[config.mk]
export PLATFORM = ihp-sg13g2
export DESIGN_NAME = fnd_scan_ctrl
export DESIGN_NICKNAME = d
export VERILOG_FILES = /design/src/rtl/fnd_pkg.sv /design/src/rtl/fnd_tick_gen.sv /design/src/rtl/fnd_scan_ctrl.sv
export SDC_FILE = /design/constraint.sdc
export NUM_CORES = 1
export LEC_CHECK = 0
export BUFFER_PORTS_ARGS = -buffer_cell sg13g2_buf_2
export CORE_AREA = 20 20 116 119
export DETAILED_ROUTE_END_ITERATION = 8
export DIE_AREA = 0 0 136 139
export GPL_TIMING_DRIVEN = 1
export PLACE_DENSITY = 0.82
export SYNTH_ARGS = -nofsm -noshare
export SYNTH_HDL_FRONTEND = slang
export SYNTH_SLANG_ARGS = --single-unit
[constraint.sdc]
create_clock -name clk -period 2.2 [get_ports clk]
set_clock_uncertainty 0.05 [all_clocks]
set_input_delay 0.66 -clock clk [delete_from_list [all_inputs] [get_ports clk]]
set_output_delay 0.66 -clock clk [all_outputs]
set_load 0.03 [all_outputs]
[src/rtl/fnd_pkg.sv]
// Shared types and helpers for the FND scan controller.
package fnd_pkg;

  localparam int unsigned NUM_DIGITS = 8;

  typedef enum logic [1:0] {
    IDLE,
    BLANK,
    DRIVE
  } state_t;

  // Next set mask bit circularly above cur; returns cur when it is the only
  // set bit (or when the mask is empty).
  function automatic logic [2:0] next_digit(input logic [2:0] cur,
                                            input logic [7:0] mask);
    logic [2:0] idx;
    logic       found;
    next_digit = cur;
    found      = 1'b0;
    for (int unsigned i = 1; i <= NUM_DIGITS; i++) begin
      idx = cur + 3'(i);
      if (!found && mask[idx]) begin
        next_digit = idx;
        found      = 1'b1;
      end
    end
  endfunction

  // Active-low one-hot anode pattern for a digit index.
  function automatic logic [7:0] onehot_low(input logic [2:0] idx);
    onehot_low = ~(8'd1 << idx);
  endfunction

endpackage

[src/rtl/fnd_tick_gen.sv]
// Dwell prescaler: counts 0..DIV-1 and wraps; clr forces the count to 0.
module fnd_tick_gen #(
  parameter int unsigned DIV = 10,
  parameter int unsigned CW  = $clog2(DIV)
) (
  input  logic          clk,
  input  logic          reset,
  input  logic          clr,
  output logic [CW-1:0] count,
  output logic          dwell_tick
);

  assign dwell_tick = (count == CW'(DIV - 1));

  // Free-running modulo-DIV counter with synchronous clear.
  always_ff @(posedge clk) begin
    if (reset || clr) begin
      count <= '0;
    end else if (dwell_tick) begin
      count <= '0;
    end else begin
      count <= count + 1'b1;
    end
  end

endmodule

[src/rtl/fnd_scan_ctrl.sv]
// Time-multiplexed scan controller for an 8-digit 7-segment display.
// Optional macro FND_DIM_EN adds a 3-bit `bright` input that trims the
// anode-on portion of each DRIVE interval in eighths.
module fnd_scan_ctrl
  import fnd_pkg::*;
#(
  parameter int unsigned CLK_HZ       = 100_000_000,
  parameter int unsigned SCAN_HZ      = 1000,
  parameter int unsigned BLANK_CYCLES = 16,
  parameter int unsigned NUM_DIGITS   = 8
) (
  input  logic       clk,
  input  logic       reset,
  input  logic       en,
  input  logic [7:0] digit_mask,
`ifdef FND_DIM_EN
  input  logic [2:0] bright,
`endif
  output logic [2:0] sel,
  output logic [7:0] an_n,
  output logic       frame_done
);

  localparam int unsigned DIV = CLK_HZ / SCAN_HZ;
  localparam int unsigned CW  = $clog2(DIV);

  if (NUM_DIGITS != fnd_pkg::NUM_DIGITS) begin : g_bad_digits
    $error("fnd_scan_ctrl: NUM_DIGITS must be 8");
  end
  if (BLANK_CYCLES < 1 || DIV < BLANK_CYCLES + 2) begin : g_bad_timing
    $error("fnd_scan_ctrl: need BLANK_CYCLES >= 1 and DIV >= BLANK_CYCLES+2");
  end

  state_t        state_q, state_n;
  logic [2:0]    sel_n;
  logic [2:0]    nd;
  logic          fd_n;
  logic [7:0]    an_nxt;
  logic          clr;
  logic          lit;
  logic [CW-1:0] count;
  logic          dwell_tick;

  fnd_tick_gen #(
    .DIV (DIV),
    .CW  (CW)
  ) u_tick (
    .clk        (clk),
    .reset      (reset),
    .clr        (clr),
    .count      (count),
    .dwell_tick (dwell_tick)
  );

`ifdef FND_DIM_EN
  logic [2:0]  bright_q;
  logic [2:0]  bright_eff;
  logic [31:0] off_n;
  logic [31:0] duty;

  // Anode-on window for the cycle being registered: offset into DRIVE is
  // predicted from the current count because outputs are registered.
  always_comb begin
    bright_eff = (state_q == BLANK) ? bright : bright_q;
    off_n      = (state_q == DRIVE) ? (32'(count) + 32'd1 - BLANK_CYCLES) : '0;
    duty       = ((32'(bright_eff) + 32'd1) * (DIV - BLANK_CYCLES)) >> 3;
    lit        = (off_n < duty);
  end

  // Brightness is latched on entry to DRIVE so it is stable for the dwell.
  always_ff @(posedge clk) begin
    if (reset) begin
      bright_q <= '0;
    end else if (state_q == BLANK && state_n == DRIVE) begin
      bright_q <= bright;
    end
  end
`else
  assign lit = 1'b1;
`endif

  // Next-state, next-digit and registered-output precomputation.
  always_comb begin
    state_n = state_q;
    sel_n   = sel;
    fd_n    = 1'b0;
    clr     = 1'b0;
    nd      = next_digit(sel, digit_mask);
    if (!en || digit_mask == '0) begin
      state_n = IDLE;
      clr     = 1'b1;
    end else begin
      unique case (state_q)
        IDLE: begin
          sel_n   = next_digit(3'd7, digit_mask);
          state_n = BLANK;
          clr     = 1'b1;
        end
        BLANK, DRIVE: begin
          if (!digit_mask[sel]) begin
            // Current digit withdrawn: skip ahead now rather than wait out the dwell.
            sel_n   = nd;
            fd_n    = (nd <= sel);
            state_n = BLANK;
            clr     = 1'b1;
          end else if (state_q == BLANK && count == CW'(BLANK_CYCLES - 1)) begin
            state_n = DRIVE;
          end else if (state_q == DRIVE && dwell_tick) begin
            sel_n   = nd;
            fd_n    = (nd <= sel);
            state_n = BLANK;
          end
        end
        default: begin
          state_n = IDLE;
          clr     = 1'b1;
        end
      endcase
    end
    an_nxt = 8'hFF;
    if (state_n == DRIVE && lit) begin
      an_nxt = onehot_low(sel_n);
    end
  end

  // State and output registers.
  always_ff @(posedge clk) begin
    if (reset) begin
      state_q    <= IDLE;
      sel        <= '0;
      an_n       <= 8'hFF;
      frame_done <= 1'b0;
    end else begin
      state_q    <= state_n;
      sel        <= sel_n;
      an_n       <= an_nxt;
      frame_done <= fd_n;
    end
  end

endmodule

; Yosys cells after proc, flatten, opt, wreduce, memory -nomap -nowiden
; Cells that the tools add are included.
[totals]
in_bits = 11
reg_bits = 31
word_cells = 146
[classes]
magnitude_cmp = 9
bitwise = 3
n_eq_ne = 5
shift = 1
addsub = 8
n_reduce_logical = 39
muxes = 76
[ops]
columns = op, count
row1 = $mux W3, 20
row2 = $mux W1, 42
row3 = $lt A3 B4 Y1 const B, 8
row4 = $bmux W1 S3, 8
row5 = $add A17 B1 Y17 const B, 1
row6 = $eq A17 B17 Y1 const B, 1
row7 = $eq A17 B4 Y1 const B, 1
row8 = $logic_and A1 B1 Y1, 16
row9 = $logic_not A1 Y1, 15
row10 = $add A3 B3 Y3 const B, 4
row11 = $logic_not A8 Y1, 1
row12 = $mux W2, 4
row13 = $not A8 Y8, 1
row14 = $shl A1 B3 Y8 const A, 1
row15 = $add A3 B2 Y3 const B, 2
row16 = $pmux W3 S2, 1
row17 = $reduce_or A2 Y1, 3
row18 = $eq A2 B2 Y1 const B, 2
row19 = $pmux W2 S2, 1
row20 = $add A3 B1 Y3 const B, 1
row21 = $le A3 B3 Y1, 1
row22 = $reduce_or A3 Y1, 1
row23 = $eq A2 B1 Y1 const B, 1
row24 = $logic_not A2 Y1, 1
row25 = other kinds (2), 4

; Logic depth before layout (Yosys ltp)
; Gate-level depths: netlist of run 1.
[depth]
word_depth = 40
ltp_mapped = 13
ltp_nobuf = 9

; Cells and area by module
; A second synthesis of run 1 with hierarchy kept.
[hier_totals]
cells_unflattened = 322
area_unflattened_um2 = 4867.9
[modules_own_cells]
columns = mod, area_per_inst_um2, n_inst, seq_area_each_um2, cells_each
row1 = fnd_scan_ctrl, 3256.7, 1, 685.8, 236
row2 = fnd_tick_gen, 1611.2, 1, 832.8, 86

; Worst setup path after synthesis of run 1
; Ideal clock, no wire load.
[synth_path]
path_type = input -> register
start = in digit_mask[4]
end = reg an_n[6]
n_path_buf = 1
arrival_ns = 2.026
cell_stages = 10
setup_slack_ns = -0.002
setup_ns = 0.125
required_ns = 2.025
cell_sequence = buf_4 mux2_2 mux4_1 nand3_1 or2_1 a221oi_1 nand3b_1 a221oi_1 nor2b_1 nand2_1
[synth_between]
elab_chain_len = 31
elab_cells_between_ends = 80
classes_between = eq/ne: 1 / shift: 1 / mux: 52 / bitwise: 2 / reduce/logical: 24
[synth_rtl]
columns = element, line
row1 = start: declaration, fnd_scan_ctrl.sv:15  ; input logic [7:0] digit_mask,
row2 = $bmux W1 S3, fnd_pkg.sv:22  ; if (!found && mask[idx]) begin
row3 = $mux W1 (implied by the code), fnd_pkg.sv:22
row4 = $mux W1, fnd_pkg.sv:22
row5 = $logic_not A1 Y1, fnd_pkg.sv:22
row6 = $logic_and A1 B1 Y1, fnd_pkg.sv:22
row7 = $mux W1, fnd_pkg.sv:22
row8 = $logic_not A1 Y1, fnd_pkg.sv:22
row9 = $logic_and A1 B1 Y1, fnd_pkg.sv:22
row10 = (+15 left out), --
row11 = $mux W3, fnd_pkg.sv:22
row12 = $mux W3, fnd_scan_ctrl.sv:108  ; end else if (state_q == DRIVE && dwell_tick) begin
row13 = $mux W3, fnd_scan_ctrl.sv:106  ; end else if (state_q == BLANK && count == CW'(BLANK_CYCLES - 1)) begin
row14 = $mux W3, fnd_scan_ctrl.sv:100  ; if (!digit_mask[sel]) begin
row15 = $pmux W3 S2, fnd_scan_ctrl.sv:93  ; unique case (state_q)
row16 = $mux W3, fnd_scan_ctrl.sv:89  ; if (!en || digit_mask == '0) begin
row17 = $shl A1 B3 Y8, fnd_pkg.sv:31  ; onehot_low = ~(8'd1 << idx);
row18 = $not A8 Y8, fnd_pkg.sv:31
row19 = end signal: assignment, fnd_scan_ctrl.sv:136  ; an_n <= an_nxt;
row20 = end: declaration, fnd_scan_ctrl.sv:20  ; output logic [7:0] an_n,
; Several ways; a longest one is shown, not always the timed one. The select of a mux whose other input is x is not followed.
; A chain may end at the register's enable or synchronous reset.

; Final worst setup path of run 1
[layout_path]
start = in digit_mask[3]
end = reg an_n[7]
; The elaborated chain is that of the path after synthesis.

==> key figures, run 1 <==
Synthesis
  – Yosys top cell area share: 0.312
  – Syn. warnings: 1
  – Post-synthesis mux area share: 0.100
  – Simple-gate share of the synthesized area: 0.310
  – Mean post-synth cell area: 15.0 sq um
  – Gate Count Post-Synth: 325
  – Cell with the most instances after synthesis: nor2_1
  – Yosys reg bits: 31
  – Sequential area share after synthesis: 0.312
  – Distinct cells, synth: 39
  – Most instantiated cells after synthesis: 45 x nor2_1, 31 x dfrbpq_1, 26 x nand2_1, 22 x a21oi_1, 16 x o21ai_1
  – Xor-xnor portion of the synthesized cell area: 0.0536
  – Compound-Gate Fraction of Synth Area: 0.128
  – Yosys top cell by area: dfrbpq_1
  – Largest family of logic cells by synthesized area: simple AND/OR/NAND/NOR gates
  – Post-Syn Area: 4880 sq um
  – Main synth FF type: dfrbpq_1
  – Largest cells by area after synthesis: dfrbpq_1 31%, nor2_1 6.7%, buf_8 4.4%

Floorplanning
  – Die Y: 139 um
  – Starting Density: 0.540
  – Die ar.: 18900 sq um
  – Tap cells: 0
  – I/O pin total: 23
  – Core Region: 9030 sq um
  – Row cnt: 25
  – Die width: 136 um

GRT
  – GR Util Metal2: 0.192
  – Global routing usage on Metal4: 0
  – GR Overflow Total: 0
  – Vias in the first global route: 2684
  – Antenna violations before repair: 0
  – Total Routing Usage GR: 0.0724
  – Largest net degree at the start of global routing: 9
  – Gr busiest metal: Metal2
  – GRT Metal3 Usage: 0.106
  – First-pass GRT wire length: 15700 um

Timing
  – Pins Over Slew Limit: 0
  – Min cycle time layout: 2.13 ns
  – Setup-failing EPs final: 0
  – Relative slew margins: 0.881
  – Final TNS setup: 0 ns
  – Slew @ Worst Pin: 0.297 ns
  – Hold Fails Final Rpt: 0
  – Max-fanout violation count: 0
  – Achievable Freq: 0.470 GHz
  – WHS: 0.269 ns
  – Period utilisation layout: 0.968
  – RSZ-0062 raised after global routing: true

Cells and area
  – Area grow syn2layout: 17.2%
  – Share of layout cells above drive strength 1: 0.142
  – # nets final: 455
  – Number of inserted diodes: 0

Detailed routing
  – Average routed wire per standard cell: 21.7 um
  – WL final: 9620 um
  – Starting DRT DRC Count: 217
  – Via Count: 2685
  – Drt via density: 6.06
  – Drt pass-1 iters: 4
  – ANT nets after route: 0
  – # DRC: 0

Place
  – Gpl congestion: 0.469
  – Post-DP HPWL: 7770 um
  – IO Port Bufs: 22

Clocking
  – CTS Buffer Depth: 2
  – Worst-Skew Late Latency: 0.22 ns
  – CTS tree: built
  – CTS root buf: buf_4
  – Clock buffer count from CTS: 9
  – Hold Buf Count CTS: 0
  – H-tree Lvls: 3
  – CTS clk-pin slew, worst paths: 0.04 ns
  – Sink Count: 31

Power
  – Worst vdd ir: 2.94 mV
  – Lkg Pwr: 233 nW
  – PwrDens: 281 nW/um^2

Run
  – MaxCap Viol Count: 0

Hold path
  – Worst hold stages: 1
  – Hold crit path type: flip-flop to flip-flop

Critical path
  – CP Class: input port to flip-flop
  – CP Launch Type: input port
  – WP data required: 2.25 ns
  – Reg2Reg Depth: 13
  – CP Capture Type: flip-flop
  – WP data arrival: 2.18 ns
  – Crit-path max FO: 7

Outcome
  – Run status: finished, final reports clean
path summary, 6_finish.rpt:
path	from	to	slack, ns
max reg2reg	sel[1]	an_n[7]	0.16
min reg2reg	u_tick.count[0]	u_tick.count[0]	0.27
min	u_tick.count[0]	u_tick.count[0]	0.27
max	digit_mask[3]	an_n[7]	0.07
cells by family (layout without fill, tap and decap cells):
group                  Yosys count  count (layout)
XOR/XNOR                        18              18
buffers and inverters           31             119
multiplexers                    21              21
AO/OA/AOI/OAI                   59              59
flip-flops                      31              31
other                            1              31
AND/OR/NAND/NOR                164             164
routing by layer:
metal / routed length [um] / part of all wire
Metal2: 5370 / 0.56
Metal3: 3840 / 0.40
Metal4: 409 / 0.043
Metal5: 0 / 0
registers in the layout, indices dropped and copies added (netlist names):
signal / count
an_n: 8
frame_done: 1
sel: 3
state_q: 2
u_tick.count: 17
layout make-up:
cell class | instances | area [sq um]
clock buffers | 9 | 131
clock inverters | 1 | 5.44
fillers | 492 | 3310
inverters | 9 | 52.6
multi-input cells | 262 | 2910
flip-flops and latches | 31 | 1520
tie cells | 31 | 225
repair buffers | 100 | 871
cell usage in the layout (no fill, tap or decap), types with 4 or more instances in the layout:
cell       n
buf_1     63
nor2_1    45
tiehi     31
buf_2     31
dfrbpq_1  30
nand2_1   26
a21oi_1   21
o21ai_1   16
nand2b_1  12
mux2_1    11
a221oi_1  10
xnor2_1   10
buf_4     10
nor4_1     9
nand3b_1   9
nand3_1    9
inv_1      8
and2_1     8
xor2_1     8
nor3_1     8
a21o_1     7
nor2b_1    7
mux2_2     5
nand4_1    5
or2_1      5
mux4_1     5
buf_8      5
and3_1     4
a22oi_1    4
and4_1     4
or4_1      4
where the power goes:
group	internal, mW	switching [mW]	total, mW
clock network	0.150	0.125	0.275
logic	0.268	0.295	0.563
registers	0.753	0.0151	0.769
total	1.17	0.435	1.61
metrics by stage:
step | instance area [sq um] | total power, mW | util | std cells | setup WS, ns
2_1_floorplan | 5090 | 1.19 | - | 355 | 0.0102
3_3_place_gp | 5530 | 1.30 | 0.613 | 431 | -0.0727
3_5_place_dp | 5530 | 1.31 | 0.613 | 431 | -0.134
4_1_cts | 5670 | 1.59 | 0.628 | 441 | 0.0939
5_1_grt | 5710 | 1.68 | 0.633 | 443 | 0.000224
6_report | 5710 | 1.61 | 0.633 | 443 | 0.0710
timing repair:
item                                    4_1_cts  5_1_grt
endpoints found under the setup margin        0        8
gates resized for setup                       0        9
setup buffers                                 0        2
worst max-delay path, stage by stage:
cell and delay [ns]:
buf_2 0.09, buf_2 0.10, mux2_2 0.17, and2_1 0.10, or4_1 0.25, buf_1 0.10, nor4_1 0.15, a221oi_1 0.09
nand3b_1 0.08, a221oi_1 0.10, buf_2 0.13, nor2_1 0.09, nand2_1 0.07
Power figures use the tool's default switching activity.
==> inputs of run 2 (changes only) <==
ABC_AREA = 1   (was unset)
CORE_AREA = 20 20 106 109   (was 20 20 116 119)
CTS_CLUSTER_DIAMETER = 60   (was unset)
DIE_AREA = 0 0 126 129   (was 0 0 136 139)
PLACE_DENSITY = 0.83   (was 0.82)
RECOVER_POWER = 50   (was unset)
==> run 2 against run 1 <==
Net effect: sequential power is 2% lower; hold slack worse by 0.052 ns; non-clock buffer count is 46 lower; sequential share of layout area is 6.7 points higher; clock power hardly changed; count of clock-buffer cells in the layout stayed put; synthesized cell count is 3.7% lower; design area is 20% lower; critical path type unchanged; largest power group unchanged; highest routed layer is now Metal5.
==> key figures, run 2 <==
Detailed routing
  – # DRC: 0
  – Drt via density: 5.41
  – WL final: 6790 um
  – Average routed wire per standard cell: 16.9 um
  – Via Count: 2174
  – ANT nets after route: 0
  – Starting DRT DRC Count: 127
  – Drt pass-1 iters: 4

Clocking
  – CTS tree: built
  – CTS Buffer Depth: 2
  – CTS root buf: buf_4
  – Hold Buf Count CTS: 0
  – Sink Count: 31
  – Clock buffer count from CTS: 9
  – CTS clk-pin slew, worst paths: 0.04 ns
  – Worst-Skew Late Latency: 0.22 ns
  – H-tree Lvls: 3

Floorplanning
  – Starting Density: 0.549
  – Tap cells: 0
  – Row cnt: 22
  – Die ar.: 16300 sq um
  – Die Y: 129 um
  – Die width: 126 um
  – I/O pin total: 23
  – Core Region: 7110 sq um

Hold path
  – Worst hold stages: 1
  – Hold crit path type: flip-flop to flip-flop
  – HP Start: u_tick.count[0]
  – Worst Hold Path EP: u_tick.count[0]

Critical path
  – Slowest CP cell: nand3_1
  – CP Capture Type: flip-flop
  – Reg2Reg Depth: 16
  – Crit-path max FO: 4
  – Slowest stage delay, CP: 0.15 ns
  – CP Class: input port to flip-flop
  – CP Launch Type: input port
  – Reg-to-reg critical path endpoint: an_n[2]
  – WP data required: 2.24 ns
  – Worst-path cell chain: buf_2 -> inv_1 -> nand2_1 -> o21ai_1 -> nand2_1 -> nand3_1 -> nand2_2 -> nor2_2 -> nand2_2 -> nor2b_2 -> nand3_1 -> nand2b_2 -> nand2_2 -> nand2_2 -> nand2_2 -> nand2_1 -> nand3_1 -> a21oi_1 -> nand2_1
  – Crit path top cell by count: nand2_2
  – Flop2flop setup slack: 0.26 ns
  – WP data arrival: 2.09 ns
  – RR Startpoint: sel[2]

Outcome
  – Run status: finished, final reports clean

Synthesis
  – Sequential area share after synthesis: 0.389
  – Yosys top cell area share: 0.389
  – Distinct cells, synth: 27
  – Most instantiated cells after synthesis: 80 x nand2_1, 37 x inv_1, 31 x dfrbpq_1, 31 x nor2_1, 30 x nand3_1
  – Largest cells by area after synthesis: dfrbpq_1 39%, nand2_1 15%, nand3_1 7.0%
  – Mean post-synth cell area: 12.5 sq um
  – Post-Syn Area: 3900 sq um
  – Cell with the most instances after synthesis: nand2_1
  – Syn. warnings: 1
  – Main synth FF type: dfrbpq_1
  – Yosys top cell by area: dfrbpq_1
  – Yosys reg bits: 31
  – Gate Count Post-Synth: 313

GRT
  – Largest net degree at the start of global routing: 9
  – Antenna violations before repair: 0
  – Vias in the first global route: 2086
  – GR Overflow Total: 0
  – Total Routing Usage GR: 0.0634
  – First-pass GRT wire length: 11600 um

Timing
  – Hold Fails Final Rpt: 0
  – Slew @ Worst Pin: 0.234 ns
  – Max-fanout violation count: 0
  – Achievable Freq: 0.488 GHz
  – Setup-failing EPs final: 0
  – Final WS setup: 0.152 ns
  – RSZ-0062 raised after global routing: true
  – WHS: 0.216 ns
  – Period utilisation layout: 0.931
  – Pins Over Slew Limit: 0
  – Min cycle time layout: 2.05 ns
  – Final TNS setup: 0 ns
  – Relative slew margins: 0.907

Power
  – PwrDens: 272 nW/um^2
  – Lkg Pwr: 172 nW
  – Worst vdd ir: 3.67 mV

Cells and area
  – Fin util: 0.642
  – Area grow syn2layout: 17.0%
  – Largest registers: u_tick.count x17, an_n x8, sel x3
  – Max reg flops: 17
  – Share of layout cells above drive strength 1: 0.119
  – # nets final: 414
  – Most common cell after layout, fill and taps aside: nand2_1
  – Post-route cell area: 4560 sq um
  – Most flops, register: u_tick.count
  – Number of inserted diodes: 0
  – Most frequent cells in the layout: 78 x nand2_1, 42 x buf_1, 38 x inv_1

Place
  – Gpl congestion: 0.459
  – Pre-CTS WS: -0.0677 ns
  – Placed cell area: 4410 sq um
  – IO Port Bufs: 22
  – Post-DP HPWL: 5580 um

Run
  – MaxCap Viol Count: 0
-- run 2: changes by cell type after synthesis, sizes merged, moves of 8 or more --
| cell | delta |
|---|---|
| nor3 | +13 |
| a221oi | -9 |
| buf | -17 |
| nand3b | -9 |
| nand2 | +64 |
| o21ai | -10 |
| inv | +32 |
| nand3 | +21 |
| mux2 | -16 |
| xor2 | -8 |
-- run 2: layout make-up --
type                            instances  area, sq um
Fill cell                             401         2540
Multi-Input combinational cell        235         2040
Sequential cell                        31         1520
Timing Repair Buffer                   54          414
Inverter                               41          230
Tie cell                               31          225
Clock buffer                            9          131
Clock inverter                          1         5.44
-- run 2: worst max-delay path by stage --
stage	from	to	depth (start not counted)
2_1_floorplan	digit_mask[4]	an_n[2]	18
3_3_place_gp	digit_mask[0]	an_n[2]	19
3_5_place_dp	digit_mask[1]	an_n[2]	19
4_1_cts	digit_mask[1]	an_n[0]	21
5_1_grt	digit_mask[2]	an_n[0]	18
6_report	digit_mask[2]	an_n[2]	19
-- run 2: metrics by stage --
step / total power, mW / cells
2_1_floorplan: 0.915 / 343
3_3_place_gp: 0.960 / 389
3_5_place_dp: 0.965 / 389
4_1_cts: 1.24 / 399
5_1_grt: 1.30 / 402
6_report: 1.24 / 402
-- run 2: worst max-delay path: cells and delay by family --
family	cells	cell delay, ns
and+or+nand+nor	15	1.12
AOI/OAI and AO/OA	2	0.20
buffers and inverters	2	0.11
-- run 2: logic make-up after synthesis --
family | share of synthesized area
buffers and inverters | 0.0884
AND/OR/NAND/NOR | 0.439
other | 0.00186
XOR/XNOR | 0.0186
AO/OA/AOI/OAI | 0.0632
flip-flops | 0.389
-- run 2: repair_timing --
| item | 4_1_cts | 5_1_grt |
|---|---|---|
| setup buffers | 0 | 3 |
| resized for setup | 0 | 3 |
| endpoints found under the setup margin | 0 | 8 |
-- run 2: power by group --
part / total, mW / internal (mW) / switching (mW)
Combinational: 0.213 / 0.0834 / 0.130
Clock: 0.274 / 0.150 / 0.124
Sequential: 0.752 / 0.747 / 0.00550
Total: 1.24 / 0.981 / 0.259
-- run 2: layer usage --
layer	track usage	up-vias	routed length [um]
Metal1	-	1177	-
Metal2	0.184	914	3940
Metal3	0.0842	81	2450
Metal4	0	2	386
Metal5	0	-	7
